`config.mk`:
```
export PLATFORM = asap7
export DESIGN_NAME = nextuart_rx_fifo_flat
export DESIGN_NICKNAME = d
export VERILOG_FILES = /design/src/rtl/nextuart_rx_fifo_pkg.sv /design/src/rtl/nextuart_rx_fifo_if.sv /design/src/rtl/nextuart_fifo_mem.sv /design/src/rtl/nextuart_rx_fifo.sv /design/src/flat_wrapper.sv
export SDC_FILE = /design/constraint.sdc
export NUM_CORES = 1
export LEC_CHECK = 0
export BUFFER_PORTS_ARGS = -buffer_cell BUFx4_ASAP7_75t_R
export CORE_MARGIN = 1.5
export CORE_UTILIZATION = 55
export CORNER = WC
export CTS_CLUSTER_SIZE = 8
export DETAILED_ROUTE_END_ITERATION = 10
export HOLD_SLACK_MARGIN = 10.0
export PLACE_DENSITY_LB_ADDON = 0.05
export SYNTH_ARGS = -nofsm -noshare
export SYNTH_HDL_FRONTEND = slang
export SYNTH_HIERARCHICAL = 1
export SYNTH_MINIMUM_KEEP_SIZE = 0
export SYNTH_SLANG_ARGS = --single-unit
export TNS_END_PERCENT = 100
```
`constraint.sdc`:
```
# times in ps, capacitances in fF
create_clock -name clk -period 653 [get_ports clk]
set_input_delay 65.3 -clock clk [delete_from_list [all_inputs] [get_ports clk]]
set_output_delay 65.3 -clock clk [all_outputs]
set_load 2 [all_outputs]
```
`src/rtl/nextuart_rx_fifo_pkg.sv`:
```
// Shared types and constants for the next-uart RX FIFO.
// Build option: NEXTUART_RXFIFO_OVF_EN enables drop-on-full with a sticky overflow flag.
package nextuart_rx_fifo_pkg;

    localparam logic [15:0] NEXT_UART_TX_PORT  = 16'h133B;
    localparam logic [15:0] NEXT_UART_RX_PORT  = 16'h143B;
    localparam logic [15:0] NEXT_UART_SEL_PORT = 16'h153B;

    localparam int STAT_EMPTY_BIT = 0;
    localparam int STAT_FULL_BIT  = 1;
    localparam int STAT_OVF_BIT   = 2;

    typedef enum logic {
        CAP_IDLE = 1'b0,
        CAP_ACK  = 1'b1
    } cap_state_e;

    function automatic logic [2:0] status_bits(
        input logic ovf,
        input logic full,
        input logic empty
    );
        return {ovf, full, empty};
    endfunction

endpackage

```
`src/rtl/nextuart_rx_fifo_if.sv`:
```
// Bundle between uart core, Z80 port decoder and the RX FIFO.
// Build option: NEXTUART_RXFIFO_OVF_EN (affects overflow only).
interface nextuart_rx_fifo_if #(
    parameter int DEPTH_LOG2 = 4
);
    import nextuart_rx_fifo_pkg::*;

    logic [7:0]          uart_rxdata;
    logic                uart_rxrecv;
    logic                uart_data_read;
    logic                cpu_rd;
    logic                cpu_stat_rd;
    logic                cpu_flush;
    logic [7:0]          rdata;
    logic                empty;
    logic                full;
    logic [DEPTH_LOG2:0] count;
    logic                overflow;
    logic                rts_n;

    modport master (
        output uart_rxdata, uart_rxrecv,
        output cpu_rd, cpu_stat_rd, cpu_flush,
        input  uart_data_read, rdata, empty,
        input  full, count, overflow, rts_n
    );

    modport slave (
        input  uart_rxdata, uart_rxrecv,
        input  cpu_rd, cpu_stat_rd, cpu_flush,
        output uart_data_read, rdata, empty,
        output full, count, overflow, rts_n
    );

endinterface

```
`src/rtl/nextuart_fifo_mem.sv`:
```
// Byte storage for the RX FIFO: sync write, async read.
// Build option: NEXTUART_RXFIFO_OVF_EN (not used here).
module nextuart_fifo_mem
    import nextuart_rx_fifo_pkg::*;
#(
    parameter int DEPTH_LOG2 = 4
) (
    input  logic                  clk,
    input  logic                  we_i,
    input  logic [DEPTH_LOG2-1:0] waddr_i,
    input  logic [7:0]            wdata_i,
    input  logic [DEPTH_LOG2-1:0] raddr_i,
    output logic [7:0]            rdata_o
);

    logic [7:0] mem_q [2**DEPTH_LOG2];

    // write port; contents need no reset
    always_ff @(posedge clk) begin
        if (we_i) mem_q[waddr_i] <= wdata_i;
    end

    assign rdata_o = mem_q[raddr_i];

endmodule

```
`src/rtl/nextuart_rx_fifo.sv`:
```
// RX FIFO between uart core and Z80 port decoder with RTS flow control.
// Build option: NEXTUART_RXFIFO_OVF_EN drops bytes on full and sets overflow.
module nextuart_rx_fifo
    import nextuart_rx_fifo_pkg::*;
#(
    parameter int DEPTH_LOG2 = 4,
    parameter int RTS_MARGIN = 4
) (
    input logic               clk,
    input logic               rst_n,
    nextuart_rx_fifo_if.slave bus
);

    localparam int PTR_W = DEPTH_LOG2;
    localparam int CNT_W = DEPTH_LOG2 + 1;
    localparam int DEPTH = 2 ** DEPTH_LOG2;
    localparam logic [CNT_W-1:0] DEPTH_C = CNT_W'(DEPTH);
    localparam logic [CNT_W-1:0] RTS_TH =
        CNT_W'(DEPTH - RTS_MARGIN);

    cap_state_e       state_q, state_d;
    logic [PTR_W-1:0] wr_ptr_q, wr_ptr_d;
    logic [PTR_W-1:0] rd_ptr_q, rd_ptr_d;
    logic [CNT_W-1:0] count_q, count_d;
    logic             rts_q;
    logic             cpu_rd_q;
    logic             stat_rd_q;

    logic       empty;
    logic       full;
    logic       pop;
    logic       accept;
    logic       drop;
    logic       push;
    logic       stat_clr;
    logic       data_read;
    logic [7:0] mem_rdata;

    assign empty = (count_q == '0);
    assign full  = (count_q == DEPTH_C);

    // pop once the Z80 IN cycle has ended; flush masks it
    assign pop = cpu_rd_q && !bus.cpu_rd &&
                 !empty && !bus.cpu_flush;

    assign accept = (state_q == CAP_IDLE) &&
                    bus.uart_rxrecv && (!full || pop);

    // a flushed push still acks the uart but stores nothing
    assign push = accept && !bus.cpu_flush;

    assign stat_clr = stat_rd_q && !bus.cpu_stat_rd;

    // capture FSM state register
    always_ff @(posedge clk or negedge rst_n) begin
        if (!rst_n) state_q <= CAP_IDLE;
        else        state_q <= state_d;
    end

    // capture FSM next state
    always_comb begin
        state_d = state_q;
        unique case (1'b1)
            (state_q == CAP_IDLE):
                if (accept || drop) state_d = CAP_ACK;
            (state_q == CAP_ACK):
                if (!bus.uart_rxrecv) state_d = CAP_IDLE;
            default: state_d = state_q;
        endcase
    end

    // capture FSM outputs, decoded from the state register
    always_comb begin
        data_read = (state_q == CAP_ACK);
    end

    // pointer and count next state
    always_comb begin
        wr_ptr_d = wr_ptr_q;
        rd_ptr_d = rd_ptr_q;
        count_d  = count_q;
        if (bus.cpu_flush) begin
            wr_ptr_d = '0;
            rd_ptr_d = '0;
            count_d  = '0;
        end else begin
            if (push) wr_ptr_d = wr_ptr_q + PTR_W'(1);
            if (pop)  rd_ptr_d = rd_ptr_q + PTR_W'(1);
            if (push && !pop)
                count_d = count_q + CNT_W'(1);
            else if (pop && !push)
                count_d = count_q - CNT_W'(1);
        end
    end

    // pointers, count, edge detectors and rts
    always_ff @(posedge clk or negedge rst_n) begin
        if (!rst_n) begin
            wr_ptr_q  <= '0;
            rd_ptr_q  <= '0;
            count_q   <= '0;
            rts_q     <= 1'b0;
            cpu_rd_q  <= 1'b0;
            stat_rd_q <= 1'b0;
        end else begin
            wr_ptr_q  <= wr_ptr_d;
            rd_ptr_q  <= rd_ptr_d;
            count_q   <= count_d;
            rts_q     <= (count_q >= RTS_TH);
            cpu_rd_q  <= bus.cpu_rd;
            stat_rd_q <= bus.cpu_stat_rd;
        end
    end

`ifdef NEXTUART_RXFIFO_OVF_EN
    logic ovf_q, ovf_d;

    assign drop = (state_q == CAP_IDLE) &&
                  bus.uart_rxrecv && full && !pop;

    // sticky overflow: set beats read-clear, flush beats all
    always_comb begin
        ovf_d = ovf_q;
        if (stat_clr)      ovf_d = 1'b0;
        if (drop)          ovf_d = 1'b1;
        if (bus.cpu_flush) ovf_d = 1'b0;
    end

    // overflow register
    always_ff @(posedge clk or negedge rst_n) begin
        if (!rst_n) ovf_q <= 1'b0;
        else        ovf_q <= ovf_d;
    end

    assign bus.overflow = ovf_q;
`else
    logic unused_stat_clr;

    assign drop            = 1'b0;
    assign unused_stat_clr = stat_clr;
    assign bus.overflow    = 1'b0;
`endif

    nextuart_fifo_mem #(
        .DEPTH_LOG2 (DEPTH_LOG2)
    ) u_mem (
        .clk     (clk),
        .we_i    (push),
        .waddr_i (wr_ptr_q),
        .wdata_i (bus.uart_rxdata),
        .raddr_i (rd_ptr_q),
        .rdata_o (mem_rdata)
    );

    assign bus.uart_data_read = data_read;
    assign bus.rdata = empty ? 8'hFF : mem_rdata;
    assign bus.empty = empty;
    assign bus.full  = full;
    assign bus.count = count_q;
    assign bus.rts_n = rts_q;

endmodule

```
`src/flat_wrapper.sv`:
```
// flat-port wrapper written by rule: the top's interface ports become plain ports
module nextuart_rx_fifo_flat import nextuart_rx_fifo_pkg::*;
#(
    parameter int DEPTH_LOG2 = 4,
    parameter int RTS_MARGIN = 4
)
  (clk, rst_n, bus_uart_rxdata, bus_uart_rxrecv, bus_cpu_rd, bus_cpu_stat_rd, bus_cpu_flush, bus_uart_data_read, bus_rdata, bus_empty, bus_full, bus_count, bus_overflow, bus_rts_n);
  nextuart_rx_fifo_if #(.DEPTH_LOG2(DEPTH_LOG2)) bus_i ();
  input logic clk;
  input logic rst_n;
  input wire logic [$bits(bus_i.uart_rxdata)-1:0] bus_uart_rxdata;
  input wire logic [$bits(bus_i.uart_rxrecv)-1:0] bus_uart_rxrecv;
  input wire logic [$bits(bus_i.cpu_rd)-1:0] bus_cpu_rd;
  input wire logic [$bits(bus_i.cpu_stat_rd)-1:0] bus_cpu_stat_rd;
  input wire logic [$bits(bus_i.cpu_flush)-1:0] bus_cpu_flush;
  output wire logic [$bits(bus_i.uart_data_read)-1:0] bus_uart_data_read;
  output wire logic [$bits(bus_i.rdata)-1:0] bus_rdata;
  output wire logic [$bits(bus_i.empty)-1:0] bus_empty;
  output wire logic [$bits(bus_i.full)-1:0] bus_full;
  output wire logic [$bits(bus_i.count)-1:0] bus_count;
  output wire logic [$bits(bus_i.overflow)-1:0] bus_overflow;
  output wire logic [$bits(bus_i.rts_n)-1:0] bus_rts_n;
  assign bus_i.uart_rxdata = bus_uart_rxdata;
  assign bus_i.uart_rxrecv = bus_uart_rxrecv;
  assign bus_i.cpu_rd = bus_cpu_rd;
  assign bus_i.cpu_stat_rd = bus_cpu_stat_rd;
  assign bus_i.cpu_flush = bus_cpu_flush;
  assign bus_uart_data_read = bus_i.uart_data_read;
  assign bus_rdata = bus_i.rdata;
  assign bus_empty = bus_i.empty;
  assign bus_full = bus_i.full;
  assign bus_count = bus_i.count;
  assign bus_overflow = bus_i.overflow;
  assign bus_rts_n = bus_i.rts_n;
  nextuart_rx_fifo #(.DEPTH_LOG2(DEPTH_LOG2), .RTS_MARGIN(RTS_MARGIN)) u_core (.clk(clk), .rst_n(rst_n), .bus(bus_i));
endmodule
```
`asap7_excerpts/config.mk`:
```
# Some lines of asap7/config.mk
# A value set with ?= is a default, which the design's own settings replace.
export DONT_USE_CELLS          = *x1p*_ASAP7* *xp*_ASAP7*
export DONT_USE_CELLS          += SDF* ICG*
export PLACE_DENSITY ?= 0.60
export MIN_ROUTING_LAYER       ?= M2
export MIN_CLK_ROUTING_LAYER   ?= M4
export MAX_ROUTING_LAYER       ?= M7
```
`asap7_excerpts/tech.lef`:
```
# Some lines of asap7/lef/asap7_tech_1x_201209.lef
LAYER M1
  TYPE ROUTING ;
  DIRECTION VERTICAL ;
  PITCH 0.036 ;
  WIDTH 0.018 ;
END M1
LAYER M2
  TYPE ROUTING ;
  DIRECTION HORIZONTAL ;
  WIDTH 0.018 ;
  PITCH 0.045 0.036 ;
END M2
LAYER M3
  TYPE ROUTING ;
  DIRECTION VERTICAL ;
  PITCH 0.036 ;
  WIDTH 0.018 ;
END M3
LAYER M4
  TYPE ROUTING ;
  DIRECTION HORIZONTAL ;
  PITCH 0.048 ;
  WIDTH 0.024 ;
END M4
LAYER M5
  TYPE ROUTING ;
  DIRECTION VERTICAL ;
  PITCH 0.048 ;
  WIDTH 0.024 ;
END M5
LAYER M6
  TYPE ROUTING ;
  DIRECTION HORIZONTAL ;
  PITCH 0.064 ;
  WIDTH 0.032 ;
END M6
LAYER M7
  TYPE ROUTING ;
  DIRECTION VERTICAL ;
  PITCH 0.064 ;
  WIDTH 0.032 ;
  TYPE ROUTING ;
  DIRECTION VERTICAL ;
END M7
# Some lines of asap7/lef/asap7sc7p5t_28_R_1x_220121a.lef
SITE asap7sc7p5t
  CLASS CORE ;
  SIZE 0.054 BY 0.270 ;
END asap7sc7p5t
```
`asap7_excerpts/setRC.tcl`:
```
# Some lines of asap7/setRC.tcl
# kohm/um and fF/um, for estimates until the routed wires are extracted.
set_layer_rc -layer M2 -resistance 4.62311E-02 -capacitance 1.84542E-01
set_layer_rc -layer M3 -resistance 3.63251E-02 -capacitance 1.53955E-01
set_layer_rc -layer M4 -resistance 2.03083E-02 -capacitance 1.89434E-01
set_layer_rc -layer M5 -resistance 1.93005E-02 -capacitance 1.71593E-01
set_layer_rc -layer M6 -resistance 1.18619E-02 -capacitance 1.76146E-01
set_layer_rc -layer M7 -resistance 1.25311E-02 -capacitance 1.47030E-01
set_wire_rc -signal -resistance 3.23151E-02 -capacitance 1.73323E-01
set_wire_rc -clock -resistance 5.13971E-02 -capacitance 1.44549E-01
```
`asap7_excerpts/cells.lib`:
```
/* Excerpt of the cell library that the flow read, with its values unchanged. Cells: for some kinds
   of gate, the type with the most total area after synthesis of the first run. Some cells of the
   worst setup path after layout of the first run are included. Some of that path's arcs have their
   delay table, in full. The other tables are samples, cut to their first index points. All files
   have the units and conditions of the first. Other cells, attributes and tables are omitted. */
/* asap7/lib/NLDM/asap7sc7p5t_INVBUF_RVT_SS_nldm_220122.lib.gz */
library (asap7sc7p5t_INVBUF_RVT_SS_nldm_211120) {
  delay_model : table_lookup;
  capacitive_load_unit (1,ff);
  leakage_power_unit : "1pW";
  time_unit : "1ps";
  voltage_unit : "1V";
  input_threshold_pct_fall : 50;
  input_threshold_pct_rise : 50;
  nom_temperature : 100;
  nom_voltage : 0.63;
  output_threshold_pct_fall : 50;
  output_threshold_pct_rise : 50;
  slew_lower_threshold_pct_fall : 10;
  slew_lower_threshold_pct_rise : 10;
  slew_upper_threshold_pct_fall : 90;
  slew_upper_threshold_pct_rise : 90;
  operating_conditions (PVT_0P63V_100C) {
    process : 1;
    temperature : 100;
    voltage : 0.63;
  }
  cell (BUFx6f_ASAP7_75t_R) {
    area : 0.1458;
    leakage_power () {
      value : 5657.71;
    }
    pin (Y) {
      direction : output;
      function : "A";
      max_capacitance : 184.32;
    }
    pin (A) {
      direction : input;
      capacitance : 1.11924;
      rise_capacitance : 1.11924;
      fall_capacitance : 1.11802;
    }
  }
}
/* asap7/lib/NLDM/asap7sc7p5t_OA_RVT_SS_nldm_211120.lib.gz */
library (asap7sc7p5t_OA_RVT_SS_nldm_211120) {
  cell (OA21x2_ASAP7_75t_R) {
    area : 0.10206;
    leakage_power () {
      value : 2495.68;
    }
    pin (Y) {
      direction : output;
      function : "(A1 * B) + (A2 * B)";
      max_capacitance : 92.16;
    }
    pin (A1) {
      direction : input;
      capacitance : 0.513005;
      rise_capacitance : 0.508331;
      fall_capacitance : 0.513005;
    }
    pin (A2) {
      direction : input;
      capacitance : 0.542924;
      rise_capacitance : 0.542924;
      fall_capacitance : 0.542145;
    }
    pin (B) {
      direction : input;
      capacitance : 0.531608;
      rise_capacitance : 0.531608;
      fall_capacitance : 0.525547;
    }
  }
}
/* asap7/lib/NLDM/asap7sc7p5t_SEQ_RVT_SS_nldm_220123.lib */
library (asap7sc7p5t_SEQ_RVT_SS_nldm_220123) {
  power_lut_template (passive_power_template_7x1) {
    variable_1 : input_transition_time;
  }
  cell (DFFHQNx1_ASAP7_75t_R) {
    area : 0.2916;
    leakage_power () {
      value : 3148.24;
    }
    pin (QN) {
      direction : output;
      function : "IQN";
      max_capacitance : 46.08;
    }
    pin (CLK) {
      direction : input;
      capacitance : 0.446638;
      rise_capacitance : 0.446567;
      fall_capacitance : 0.446638;
      internal_power () {
        when : "(!D * !QN)";
        fall_power (passive_power_template_7x1) {
          index_1 ("5, 10, 20");
          values ( \
            "0.451302, 0.449199, 0.445102" \
          );
        }
      }
    }
    pin (D) {
      direction : input;
      capacitance : 0.524726;
      rise_capacitance : 0.524726;
      fall_capacitance : 0.518657;
    }
    ff (IQN,IQNN) {
      clocked_on : "CLK";
      next_state : "!D";
    }
  }
}
/* asap7/lib/NLDM/asap7sc7p5t_SIMPLE_RVT_SS_nldm_211120.lib.gz */
library (asap7sc7p5t_SIMPLE_RVT_SS_nldm_211120) {
  lu_table_template (delay_template_7x7_x1) {
    variable_1 : input_net_transition;
    variable_2 : total_output_net_capacitance;
  }
  cell (NAND2x1_ASAP7_75t_R) {
    area : 0.08748;
    leakage_power () {
      value : 1019.9;
    }
    pin (Y) {
      direction : output;
      function : "(!A) + (!B)";
      max_capacitance : 46.08;
      timing () {
        related_pin : "B";
        timing_sense : negative_unate;
        timing_type : combinational;
        cell_fall (delay_template_7x7_x1) {
          index_1 ("5, 10, 20, 40, 80, 160, 320");
          index_2 ("0.72, 1.44, 2.88, 5.76, 11.52, 23.04, 46.08");
          values ( \
            "9.04854, 12.295, 18.7377, 31.3295, 56.5121, 106.926, 207.685", \
            "10.6959, 13.9157, 20.2713, 32.9274, 58.1465, 108.504, 209.284", \
            "13.6523, 17.3212, 23.6727, 36.3268, 61.5266, 111.892, 212.49", \
            "17.6222, 22.6604, 30.5918, 43.5317, 68.4885, 118.522, 219.377", \
            "22.5577, 29.4689, 40.4363, 56.6554, 82.4762, 132.469, 232.882", \
            "28.3729, 38.0318, 53.0942, 75.6394, 108.877, 159.779, 261.03", \
            "34.65, 47.8183, 68.7592, 99.8869, 144.873, 213.552, 318.866" \
          );
        }
      }
    }
    pin (A) {
      direction : input;
      capacitance : 0.924899;
      rise_capacitance : 0.924899;
      fall_capacitance : 0.89242;
    }
    pin (B) {
      direction : input;
      capacitance : 0.924444;
      rise_capacitance : 0.924352;
      fall_capacitance : 0.924444;
    }
  }
  cell (OR2x2_ASAP7_75t_R) {
    area : 0.08748;
    pin (Y) {
      direction : output;
      function : "(A) + (B)";
      max_capacitance : 92.16;
      timing () {
        related_pin : "A";
        timing_sense : positive_unate;
        timing_type : combinational;
        cell_fall (delay_template_7x7_x1) {
          index_1 ("5, 10, 20, 40, 80, 160, 320");
          index_2 ("1.44, 2.88, 5.76, 11.52, 23.04, 46.08, 92.16");
          values ( \
            "35.482, 40.6937, 49.3193, 64.3653, 92.7919, 148.784, 260.431", \
            "36.8618, 42.101, 50.722, 65.7727, 94.2038, 150.192, 261.849", \
            "39.4118, 44.6492, 53.2617, 68.3489, 96.7655, 152.782, 264.424", \
            "44.2834, 49.4875, 58.1488, 73.2201, 101.653, 157.664, 269.293", \
            "52.104, 57.5934, 66.4009, 81.6684, 110.13, 166.133, 277.745", \
            "62.4248, 68.1651, 77.5249, 93.1923, 121.838, 177.845, 289.44", \
            "75.6178, 81.9792, 91.8812, 108.094, 137.037, 193.357, 305.081" \
          );
        }
      }
    }
    pin (A) {
      direction : input;
      capacitance : 0.473034;
      rise_capacitance : 0.464643;
      fall_capacitance : 0.473034;
    }
    pin (B) {
      direction : input;
      capacitance : 0.486821;
      rise_capacitance : 0.486821;
      fall_capacitance : 0.485815;
    }
  }
}
```
=== Cells and area after synthesis of the first run, for the excerpt's cell types ===
{| class="wikitable"
|+ Instances and area
! cell !! count !! total area (µm²)
|-
| DFFHQNx1 || 128 || 37.325
|-
| NAND2x1 || 168 || 14.697
|-
| OA21x2 || 98 || 10.002
|-
| BUFx6f || 32 || 4.666
|-
| OR2x2 || 13 || 1.137
|-
| types not in the excerpt (38) || 369 || 39.293
|-
| all cells || 808 || 107.119
|}

=== Slew, load and delay along the final worst setup path of the first run ===
Extracted parasitics: loads include the wires, and delays are computed at the effective capacitance, not at the whole load.

* Path kind: reg2out
* Launch clock arrival: 122.1 ps

{| class="wikitable"
|+ Arcs
! cell !! pins !! edge in and out !! wire delay to the input (ps) !! slew at the input (ps) !! fanout !! output load (fF) !! cell delay (ps) !! output arrival (ps)
|-
| DFFASRHQNx1 || CLK->QN || rise->fall || 0.0 || 22.6 || 3 || 4.49 || 121.7 || 243.9
|-
| BUFx2 || A->Y || fall->fall || 0.1 || 78.4 || 1 || 3.12 || 55.9 || 299.9
|-
| INVx4 || A->Y || fall->rise || 1.0 || 26.2 || 10 || 12.16 || 31.5 || 332.4
|-
| NAND2x1 || B->Y || rise->fall || 1.4 || 50.5 || 1 || 0.53 || 17.4 || 351.3
|-
| OA211x2 || B->Y || fall->fall || 0.1 || 18.8 || 1 || 1.31 || 56.6 || 407.9
|-
| OA33x2 || A3->Y || fall->fall || 0.2 || 23.8 || 1 || 1.40 || 64.7 || 472.8
|-
| AND2x4 || B->Y || fall->fall || 0.2 || 26.2 || 1 || 1.42 || 32.3 || 505.3
|-
| OR2x2 || A->Y || fall->fall || 0.3 || 11.5 || 1 || 0.83 || 35.0 || 540.6
|-
| BUFx4 || A->Y || fall->fall || 0.1 || 18.4 || 1 || 2.15 || 42.8 || 583.5
|}

* Arrival: 583.7 ps
* Data required time: 587.7 ps
* Slack: 4.0 ps

==> impl_metrics.yaml, run 1 <==
floorplan:
  num_io_pins: 32
  row_count: 51
  design.die.area_um2: 287
  coreArea_um2: 192
  die_w_um: 17.0
  die_y_um: 17.0
  start_util_pct: 55.8
route:
  drtPass1Iterations: 4
  drtIter0Drc: 186
  vias: 6853
  avgViaCountPerCell: 7.12
  drc_errors: 0
  ant_nets: 0
  finalWirelength_um: 1960
  wl_per_cell_um: 2.04
pwr:
  power_leakage_nw: 1500
  p_per_area_nw_per_um2: 5650
  p_int_mw: 0.462
  switching_power_mw: 0.183
  clkPwrFrac_pct: 30.3
  p_sw_share_pct: 28.3
  power_frac_seq_pct: 39.3
  power_frac_comb_pct: 30.3
  ir_worst_vdd_uv: 1870
  finalPower_mw: 0.646
clock_network:
  clock_path_buffers: 2
  clk_pin_slew_worst_paths_ps: 23
  clkLatencyLatePin_ps: 122
  cts_root_buffer: "BUFx4"
  clock_sinks: 144
  cts_tree: "built"
  cts_made_buffers: 17
  htree_levels: 4
timing:
  min_period_ps: 649
  rsz0062_at_grt: "true"
  fin_skew_ps: 7.89
  finalSetupViolCount: 0
  tightest_slew_ps: 247
  worst_slack_ps: 4.03
  max_slew_margin_pct: 22.8
  setup_tns_ps: 0
  max_freq_mhz: 1540
  drv_slew: 0
  finalHoldViolations: 0
  period_share_pct: 99.4
setup_path:
  cp-end-kind: "primary output"
  r2r-start: "u_core/bus.count[2]"
  crit_type: "reg2out"
  reg2reg_to: "u_core/bus.count[3]"
  critPathRequiredTime_ps: 588
  crit_arrival_ps: 584
  r2r_cells: 11
  path_max_fanout: 10
  regToRegSetupSlack_ps: 36
  worst_setup_path_start_kind: "flip-flop"
logic_synthesis:
  async_reset_ff_share_pct: 11.1
  synth_cells: 808
  ys.warnings.count: 34
  synth_top_area_cell: "DFFHQNx1"
  synthFlopType: "DFFHQNx1"
  syn_area_um2: 107
  netlist.area_leader.share_pct: 34.8
  synth.distinct_cells: 43
  postSynthAreaPerCell_um2: 0.133
  yosysSeqAreaShare_pct: 40.5
  ys_ff_latch: 144
  synthTopCellsByArea: "DFFHQNx1 35%, NAND2x1 14%, OA21x2 9.3%"
final_layout:
  final-seq-area_um2: 43.4
  antenna_cells: 0
  final_cell_count_no_fill: 963
  area.growth.synth_to_final_pct: 6.74
  finish.net_count: 864
  multi_input_area_um2: 50.5
  drive_above_1_share_pct: 38.9
  n_fill_cell: 1022
  post-route-cell-area_um2: 114
worst_hold_path:
  worstHoldPathCells: 4
  hold_start: "bus_cpu_flush"
  whs_endpoint: "u_core/bus.count[1]"
  hp-class: "in2reg"
placed_design:
  place_congestion: 0.572
  io_buffers: 29
  pre_cts_slack_ps: 41.2
  place_hpwl_um: 1260
  placed_area_um2: 107
  dp_cells: 906
global_routing:
  overflow: 0
  grt_use_total_pct: 8.41
  grt_max_degree: 33
  gr-usage-m4_pct: 1.96
  grt_pass1_vias: 6271
  grt_pass1_wl_um: 3090
  grt_busiest_layer: "M2"
  gr-usage-m2_pct: 20.0
  use_m3_pct: 17.0
flow_run:
  maxCapViolations: 0
status:
  status: "completed"
## area by class of cell
class                      count  share of cell area, %
clock buffer                  25                   4.08
tie                           17                  0.650
timing repair buffer          73                   6.25
clock inverter                 7                  0.472
inverter                      90                   3.62
sequential                   144                   37.9
multi-input combinational    503                   44.2
timing repair inverter         2                  0.166
tap                          102                   2.60
## per-layer routing
| metal | vias to the layer above | wire length [um] |
|---|---|---|
| M3 | 351 | 963 |
| M5 | 0 | 37 |
| M1 | 2736 | - |
| M4 | 43 | 148 |
| M7 | - | 0 |
| M6 | 0 | 0 |
| M2 | 3723 | 814 |
## flip-flops by register name (all words and copies together) (netlist names)
signal                     cells
u_core/bus.count               5
u_core/bus.rts_n               1
u_core/bus.uart_data_read      1
u_core/cpu_rd_q                1
u_core/rd_ptr_q                4
u_core/u_mem/mem_q           128
u_core/wr_ptr_q                4
## how the worst max path moves through the flow
stage / end / slack (ps) / startpoint / depth (start not counted)
after floorplan: u_core/bus.count[3] / 44 / u_core/bus.count[0] / 11
after global placement: u_core/bus.count[3] / 45 / u_core/bus.count[2] / 11
after detailed placement: u_core/bus.count[3] / 41 / u_core/bus.count[2] / 11
after CTS: bus_rdata[3] / 2 / u_core/rd_ptr_q[0] / 8
after global routing: bus_rdata[4] / -12 / u_core/rd_ptr_q[0] / 8
final: bus_rdata[3] / 4 / u_core/rd_ptr_q[0] / 8
## critical path: stages (launching register included)
cell and delay (ps):
DFFASRHQNx1 122, BUFx2 56, INVx4 32, NAND2x1 17
OA211x2 57, OA33x2 65, AND2x4 32, OR2x2 35
BUFx4 43
## stage by stage
| step | utilization, % | hold slack [ps] |
|---|---|---|
| 2_1_floorplan | - | 37.1 |
| 3_3_place_gp | 55.5 | 79.1 |
| 3_5_place_dp | 55.5 | 79.6 |
| 4_1_cts | 59.2 | 10.3 |
| 5_1_grt | 59.6 | 14.5 |
| 6_report | 59.6 | 18.9 |
## logic make-up (layout without fill, tap and decap cells)
group                      Yosys count  after routing  share of synthesized area (%)
adders and majority gates            2              2                          0.381
AOI/OAI and AO/OA                  226            226                           23.0
DFF                                144            144                           40.5
and+or+nand+nor                    272            272                           23.3
buffers and inverters              159            197                           12.2
xor gates and xnor gates             3              3                          0.476
other                                2             17                         0.0817
## cells in the mapped netlist (11+ instances only)
cell	instances
BUFx2	21
OR2x2	13
OA33x2	16
AO21x1	29
AND3x1	11
OA21x2	98
NAND2x1	168
INVx1	84
DFFASRHQNx1	16
BUFx6f	32
DFFHQNx1	128
OA211x2	66
NOR2x1	37
## placed cells by master (no fill, tap or decap), types with 13 or more instances in the layout
cell / netlist / layout
OR2x2: 13 / 13
AO21x1: 29 / 29
NOR2x1: 37 / 37
OA33x2: 16 / 16
OA21x2: 98 / 98
BUFx10: 0 / 18
DFFASRHQNx1: 16 / 16
INVx1: 84 / 83
NAND2x1: 168 / 168
BUFx2: 21 / 38
TIEHIx1: 1 / 16
OA211x2: 66 / 66
BUFx4: 0 / 30
DFFHQNx1: 128 / 128
## what timing repair did
item,in CTS,in global routing
hold endpoints to repair,49,8
setup buffers,4,1
gates cloned,2,0
hold buffers,16,2
endpoints found under the setup margin,8,8
resized for setup,5,11
## power by group through the flow
stage / clock [mW] / sequential (mW) / combinational, mW
after floorplan: 0 / 0.261 / 0.150
after global placement: 0 / 0.260 / 0.188
after detailed placement: 0 / 0.260 / 0.190
after CTS: 0.198 / 0.254 / 0.194
after global routing: 0.205 / 0.255 / 0.205
final: 0.196 / 0.254 / 0.196
Power figures use the tool's default switching activity.
==> run 2, diff against run 1 <==
Settings changed: ABC_AREA from default to 1, SYNTH_HIERARCHICAL 1 to default, SYNTH_MINIMUM_KEEP_SIZE 0 to default.
==> impl_metrics.yaml, run 2 <==
final_layout:
  final_common_cell: "AO21x1"
  top_register: "u_core.u_mem.mem_q"
  final_cell_count_no_fill: 887
  multi_input_area_um2: 48.5
  final-seq-area_um2: 43.4
  largest_register_ffs: 128
  finish.net_count: 794
  n_fill_cell: 868
  antenna_cells: 0
  layout_common_cells: "209 x AO21x1, 136 x NOR2x1, 128 x DFFHQNx1"
  post-route-cell-area_um2: 108
  drive_above_1_share_pct: 23.9
  area.growth.synth_to_final_pct: 11.5
timing:
  finalSetupViolCount: 0
  max_freq_mhz: 1590
  max_slew_margin_pct: 52.4
  period_share_pct: 96.3
  fin_skew_ps: 7.00
  finalHoldViolations: 0
  drv_slew: 0
  min_period_ps: 629
  tightest_slew_ps: 152
  rsz0062_at_grt: "false"
  setup_tns_ps: 0
global_routing:
  grt_pass1_wl_um: 3100
  overflow: 0
  grt_max_degree: 39
  grt_pass1_vias: 5996
  grt_use_total_pct: 9.24
logic_synthesis:
  ys_ff_latch: 144
  synth_cells: 729
  synth.most_common_cell: "AO21x1"
  synth_commonest_cells: "209 x AO21x1, 136 x NOR2x1, 128 x DFFHQNx1"
  synth_top_area_cell: "DFFHQNx1"
  syn_area_um2: 97.1
  synth.distinct_cells: 33
  async_reset_ff_share_pct: 11.1
  synthTopCellsByArea: "DFFHQNx1 38%, AO21x1 19%, NOR2x1 12%"
  postSynthAreaPerCell_um2: 0.133
  ys.warnings.count: 1
  netlist.area_leader.share_pct: 38.4
  yosysSeqAreaShare_pct: 44.7
  synthFlopType: "DFFHQNx1"
clock_network:
  cts_made_buffers: 17
  clock_sinks: 144
  cts_root_buffer: "BUFx4"
  clkLatencyLatePin_ps: 123
  clk_pin_slew_worst_paths_ps: 23
  htree_levels: 4
  cts_tree: "built"
  clock_path_buffers: 2
route:
  drc_errors: 0
  drtIter0Drc: 133
  avgViaCountPerCell: 7.33
  vias: 6498
  finalWirelength_um: 1970
  ant_nets: 0
  wl_per_cell_um: 2.22
  drtPass1Iterations: 4
setup_path:
  worstPathCellList: "INVx1 -> BUFx2 -> AO21x1 -> AO21x1 -> OA21x2 -> OA21x2 -> OAI21x1 -> AOI21x1 -> NAND2x1 -> BUFx4"
  cp_slowest_cell: "DFFASRHQNx1"
  path_max_fanout: 11
  r2r-start: "u_core.bus.count[1]"
  crit_type: "reg2out"
  regToRegSetupSlack_ps: 100
  critPathLaunch: "u_core.rd_ptr_q[1]"
  cpPeakStageDelay_ps: 109
  critPathRequiredTime_ps: 588
  worst_setup_path_start_kind: "flip-flop"
  cp-end-kind: "primary output"
  crit_arrival_ps: 563
placed_design:
  place_hpwl_um: 1270
  io_buffers: 29
  place_congestion: 0.562
  placed_area_um2: 101
  dp_cells: 835
flow_run:
  maxCapViolations: 0
floorplan:
  start_util_pct: 56.7
  num_io_pins: 32
  design.die.area_um2: 265
  die_w_um: 16.3
  die_y_um: 16.3
  row_count: 48
  coreArea_um2: 171
pwr:
  power_leakage_nw: 1370
  ir_worst_vdd_uv: 1810
  p_per_area_nw_per_um2: 5830
status:
  status: "completed"
worst_hold_path:
  hp-class: "in2async"
-- run 2: cell count changes in the layout (fill, tap and decap cells not counted), sizes merged, moves of 6 or more --
cell   previous run  this run
OA33             16         0
AND2             14         8
AO21             37       209
OAI21             4        12
OA211            66         7
NOR2             37       152
OR5               6         0
BUF              98        88
OR3               9        18
NAND2           169        23
OR2              13         0
OA21             98        44
INV              99        33
-- run 2: worst paths after layout --
path | depth (start not counted) | to
worst max-delay path | 10 | bus_rdata[0]
worst min-delay path | 4 | u_core.wr_ptr_q[2]
worst max register to register | 9 | u_core.bus.count[3]
worst min register to register | 1 | u_core.bus.count[2]
max in group asynchronous | 4 | u_core.bus.count[0]
min in group clk | 3 | u_core.u_mem.mem_q[9][7]
-- run 2: cell type report --
cell class | count | share of cell area, %
clock buffers | 24 | 4.62
clock inverters | 7 | 0.861
flip-flops and latches | 144 | 40.0
multi-input cells | 508 | 44.7
inverters | 27 | 1.14
well taps | 96 | 2.58
repair buffers | 64 | 5.33
tie cells | 17 | 0.686
-- run 2: cells by family after synthesis --
logic type	synth area share [%]
AND/OR/NAND/NOR	20.7
XOR/XNOR	0.825
flip-flops	44.7
buffers and inverters	5.36
AO/OA/AOI/OAI	28.1
adder cells (fa/ha/maj)	0.345
other	0.0900
-- run 2: report_power, final --
part | internal, mW | total, mW | switching, mW | leakage [nW]
Clock | 0.131 | 0.215 | 0.0840 | 116
Combinational | 0.0879 | 0.162 | 0.0736 | 794
Sequential | 0.236 | 0.254 | 0.0170 | 457
-- run 2: routing by layer --
| layer | routed length (um) | part of all wire [%] | track usage, % | vias up |
|---|---|---|---|---|
| M1 | - | - | - | 2542 |
| M7 | 0 | 0 | 0 | - |
| M3 | 998 | 51 | 19.1 | 345 |
| M6 | 0 | 0 | 0 | 0 |
| M2 | 787 | 40 | 21.3 | 3576 |
| M5 | 29 | 1.5 | 1.78 | 0 |
| M4 | 158 | 8.0 | 2.46 | 35 |
-- run 2: through the flow --
| step | hold slack (ps) | worst slack, ps | power [mW] | utilization [%] |
|---|---|---|---|---|
| detailed placement | 79.6 | 91.4 | 0.421 | 58.7 |
| global route | 27.5 | 1.09 | 0.648 | 63.2 |
| global placement | 78.8 | 91.1 | 0.419 | 58.7 |
| finish | 28.2 | 24.3 | 0.631 | 63.2 |
| floorplan | 37.1 | 99.6 | 0.381 | - |
| CTS | 10.4 | 0.907 | 0.633 | 63.0 |
-- run 2: timing repair --
item / in CTS / in global routing
pin swaps: 0 / 0
resized for setup: 4 / 11
hold buffers: 17 / 1
cloned: 0 / 0
setup endpoints to repair: 7 / 8
hold endpoints to repair: 130 / 1
setup buffers: 1 / 2
-- run 2: critical path, delay by kind of cell (launching register included) --
family,cells,cell delay (ps)
buffers and inverters,3,138
AOI/OAI and AO/OA,6,172
DFF,1,109
and+or+nand+nor,1,18
==> run 3, diff against run 2 <==
Clock period 653 ps to 705 ps, I/O delays scaled along.
==> impl_metrics.yaml, run 3 (synthesis results as in run 2) <==
status:
  status: "completed"
placed_design:
  io_buffers: 29
  place_hpwl_um: 1290
  place_congestion: 0.567
route:
  ant_nets: 0
  drc_errors: 0
  drtPass1Iterations: 4
  drtIter0Drc: 151
  wl_per_cell_um: 2.23
  finalWirelength_um: 1950
  wl_m3_um: 963
  wl_m2_um: 808
  avgViaCountPerCell: 7.41
  route.m4.wl_um: 138
  vias: 6480
pwr:
  clkPwrFrac_pct: 35.1
  p_sw_share_pct: 27.2
  power_leakage_nw: 1350
  finalPower_mw: 0.592
  p_int_mw: 0.429
  ir_worst_vdd_uv: 1930
  p_per_area_nw_per_um2: 5520
  power_frac_comb_pct: 25.2
  power_frac_seq_pct: 39.7
  switching_power_mw: 0.161
flow_run:
  maxCapViolations: 0
clock_network:
  cts_root_buffer: "BUFx4"
  cts_tree: "built"
  clock_path_buffers: 2
  clk_pin_slew_worst_paths_ps: 23
  clkLatencyLatePin_ps: 122
  cts_made_buffers: 17
  htree_levels: 4
  clock_sinks: 144
floorplan:
  die_y_um: 16.3
  num_io_pins: 32
  start_util_pct: 56.7
  design.die.area_um2: 265
  die_w_um: 16.3
  row_count: 48
  coreArea_um2: 171
setup_path:
  worstPathCellList: "NOR2x1 -> INVx1 -> BUFx2 -> OA21x2 -> AND2x2 -> OA21x2 -> NAND2x1 -> BUFx4"
  cp_slowest_cell: "DFFASRHQNx1"
  regToRegSetupSlack_ps: 128
  cp_top_family: "buffers and inverters"
  critPathRequiredTime_ps: 635
  path_max_fanout: 13
  path_common_cell: "OA21x2"
  crit_cells: 8
  r2r-start: "u_core.bus.count[1]"
  worst_setup_path_start_kind: "flip-flop"
  cp-end-kind: "primary output"
  crit_type: "reg2out"
  crit_buf_inv: 3
  setup.worst_path.end: "bus_rdata[7]"
  crit_arrival_ps: 600
  cpPeakStageDelay_ps: 117
  reg2reg_to: "u_core.bus.count[3]"
  critPathLaunch: "u_core.rd_ptr_q[1]"
  r2r_cells: 9
timing:
  finalHoldViolations: 0
  tightest_slew_ps: 164
  min_period_ps: 671
  finalSetupViolCount: 0
  period_share_pct: 95.1
  drv_slew: 0
  max_slew_margin_pct: 48.8
  fin_skew_ps: 7.71
  max_freq_mhz: 1490
  setup_tns_ps: 0
  rsz0062_at_grt: "false"
global_routing:
  grt_pass1_vias: 5850
  grt_use_total_pct: 9.03
  grt_max_degree: 38
  grt_pass1_wl_um: 3040
  overflow: 0
final_layout:
  area.growth.synth_to_final_pct: 10.4
  top_register: "u_core.u_mem.mem_q"
  drive_above_1_share_pct: 22.5
  layout_common_cells: "209 x AO21x1, 136 x NOR2x1, 128 x DFFHQNx1"
  finish.net_count: 780
  final_common_cell: "AO21x1"
  antenna_cells: 0
  n_fill_cell: 893
  largest_register_ffs: 128
worst_hold_path:
  hp-class: "in2async"
## run 3: cell types whose count changed in the layout (fill, tap and decap cells not counted), sizes merged
cell and change:
INV +1, BUF -13, CKINVDC -1
## run 3: layout make-up
cell class | count | area [um2] | area share, %
multi-input combinational | 508 | 48.5 | 45.2
sequential | 144 | 43.4 | 40.5
clock buffer | 25 | 5.39 | 5.03
timing repair buffer | 50 | 4.53 | 4.23
tap | 96 | 2.80 | 2.61
inverter | 27 | 1.22 | 1.14
tie | 17 | 0.744 | 0.694
clock inverter | 7 | 0.656 | 0.612
## run 3: worst reg2reg max path: stages (launching register included)
cell	delay [ps]
DFFASRHQNx1	124
NAND2x2	43
NOR3x2	33
AOI21x1	58
NAND2x2	49
MAJx2	60
FAx1	38
XNOR2x2	65
XNOR2x2	44
AO22x1	32
## run 3: how the worst min path moves through the flow
| stage | slack (ps) | endpoint | start | depth (start not counted) |
|---|---|---|---|---|
| floorplan | 42 | u_core.bus.count[0] | rst_n | 0 |
| global placement | 85 | u_core.wr_ptr_q[2] | rst_n | 1 |
| detailed placement | 85 | u_core.wr_ptr_q[1] | rst_n | 1 |
| CTS | 11 | u_core.cpu_rd_q | bus_cpu_rd | 3 |
| global route | 11 | u_core.u_mem.mem_q[9][1] | bus_uart_rxdata[1] | 2 |
| finish | 12 | u_core.cpu_rd_q | rst_n | 3 |
## run 3: power groups by stage
stage	sequential [mW]	combinational [mW]	clock [mW]
detailed placement	0.241	0.149	0
CTS	0.235	0.150	0.209
floorplan	0.239	0.113	0
finish	0.235	0.149	0.208
global placement	0.240	0.148	0
global route	0.236	0.156	0.214
## run 3: what timing repair did
item | 4_1_cts | 5_1_grt
endpoints found under the setup margin | 0 | 2
gates resized for setup | 0 | 1
setup buffers | 0 | 0
endpoints found under the hold margin | 21 | 2
hold buffers | 7 | 2
## run 3: through the flow
step                area, um2  utilization [%]  instances  hold slack, ps  setup slack, ps
finish                    107             62.5        874            11.8             34.2
global route              107             62.5        874            10.6             14.9
CTS                       107             62.4        872            11.1             21.6
detailed placement        100             58.6        833            84.9              128
global placement          100             58.6        833            84.6              136
floorplan                97.8                -        744            42.3              152
## run 3: layer usage
| metal | share of wire [%] | vias up | global-route usage [%] |
|---|---|---|---|
| M6 | 0.051 | 0 | 0 |
| M4 | 7.1 | 43 | 2.33 |
| M5 | 1.9 | 2 | 1.85 |
| M3 | 49 | 321 | 18.2 |
| M2 | 41 | 3599 | 21.4 |
| M1 | - | 2515 | - |
| M7 | 0 | - | 0 |
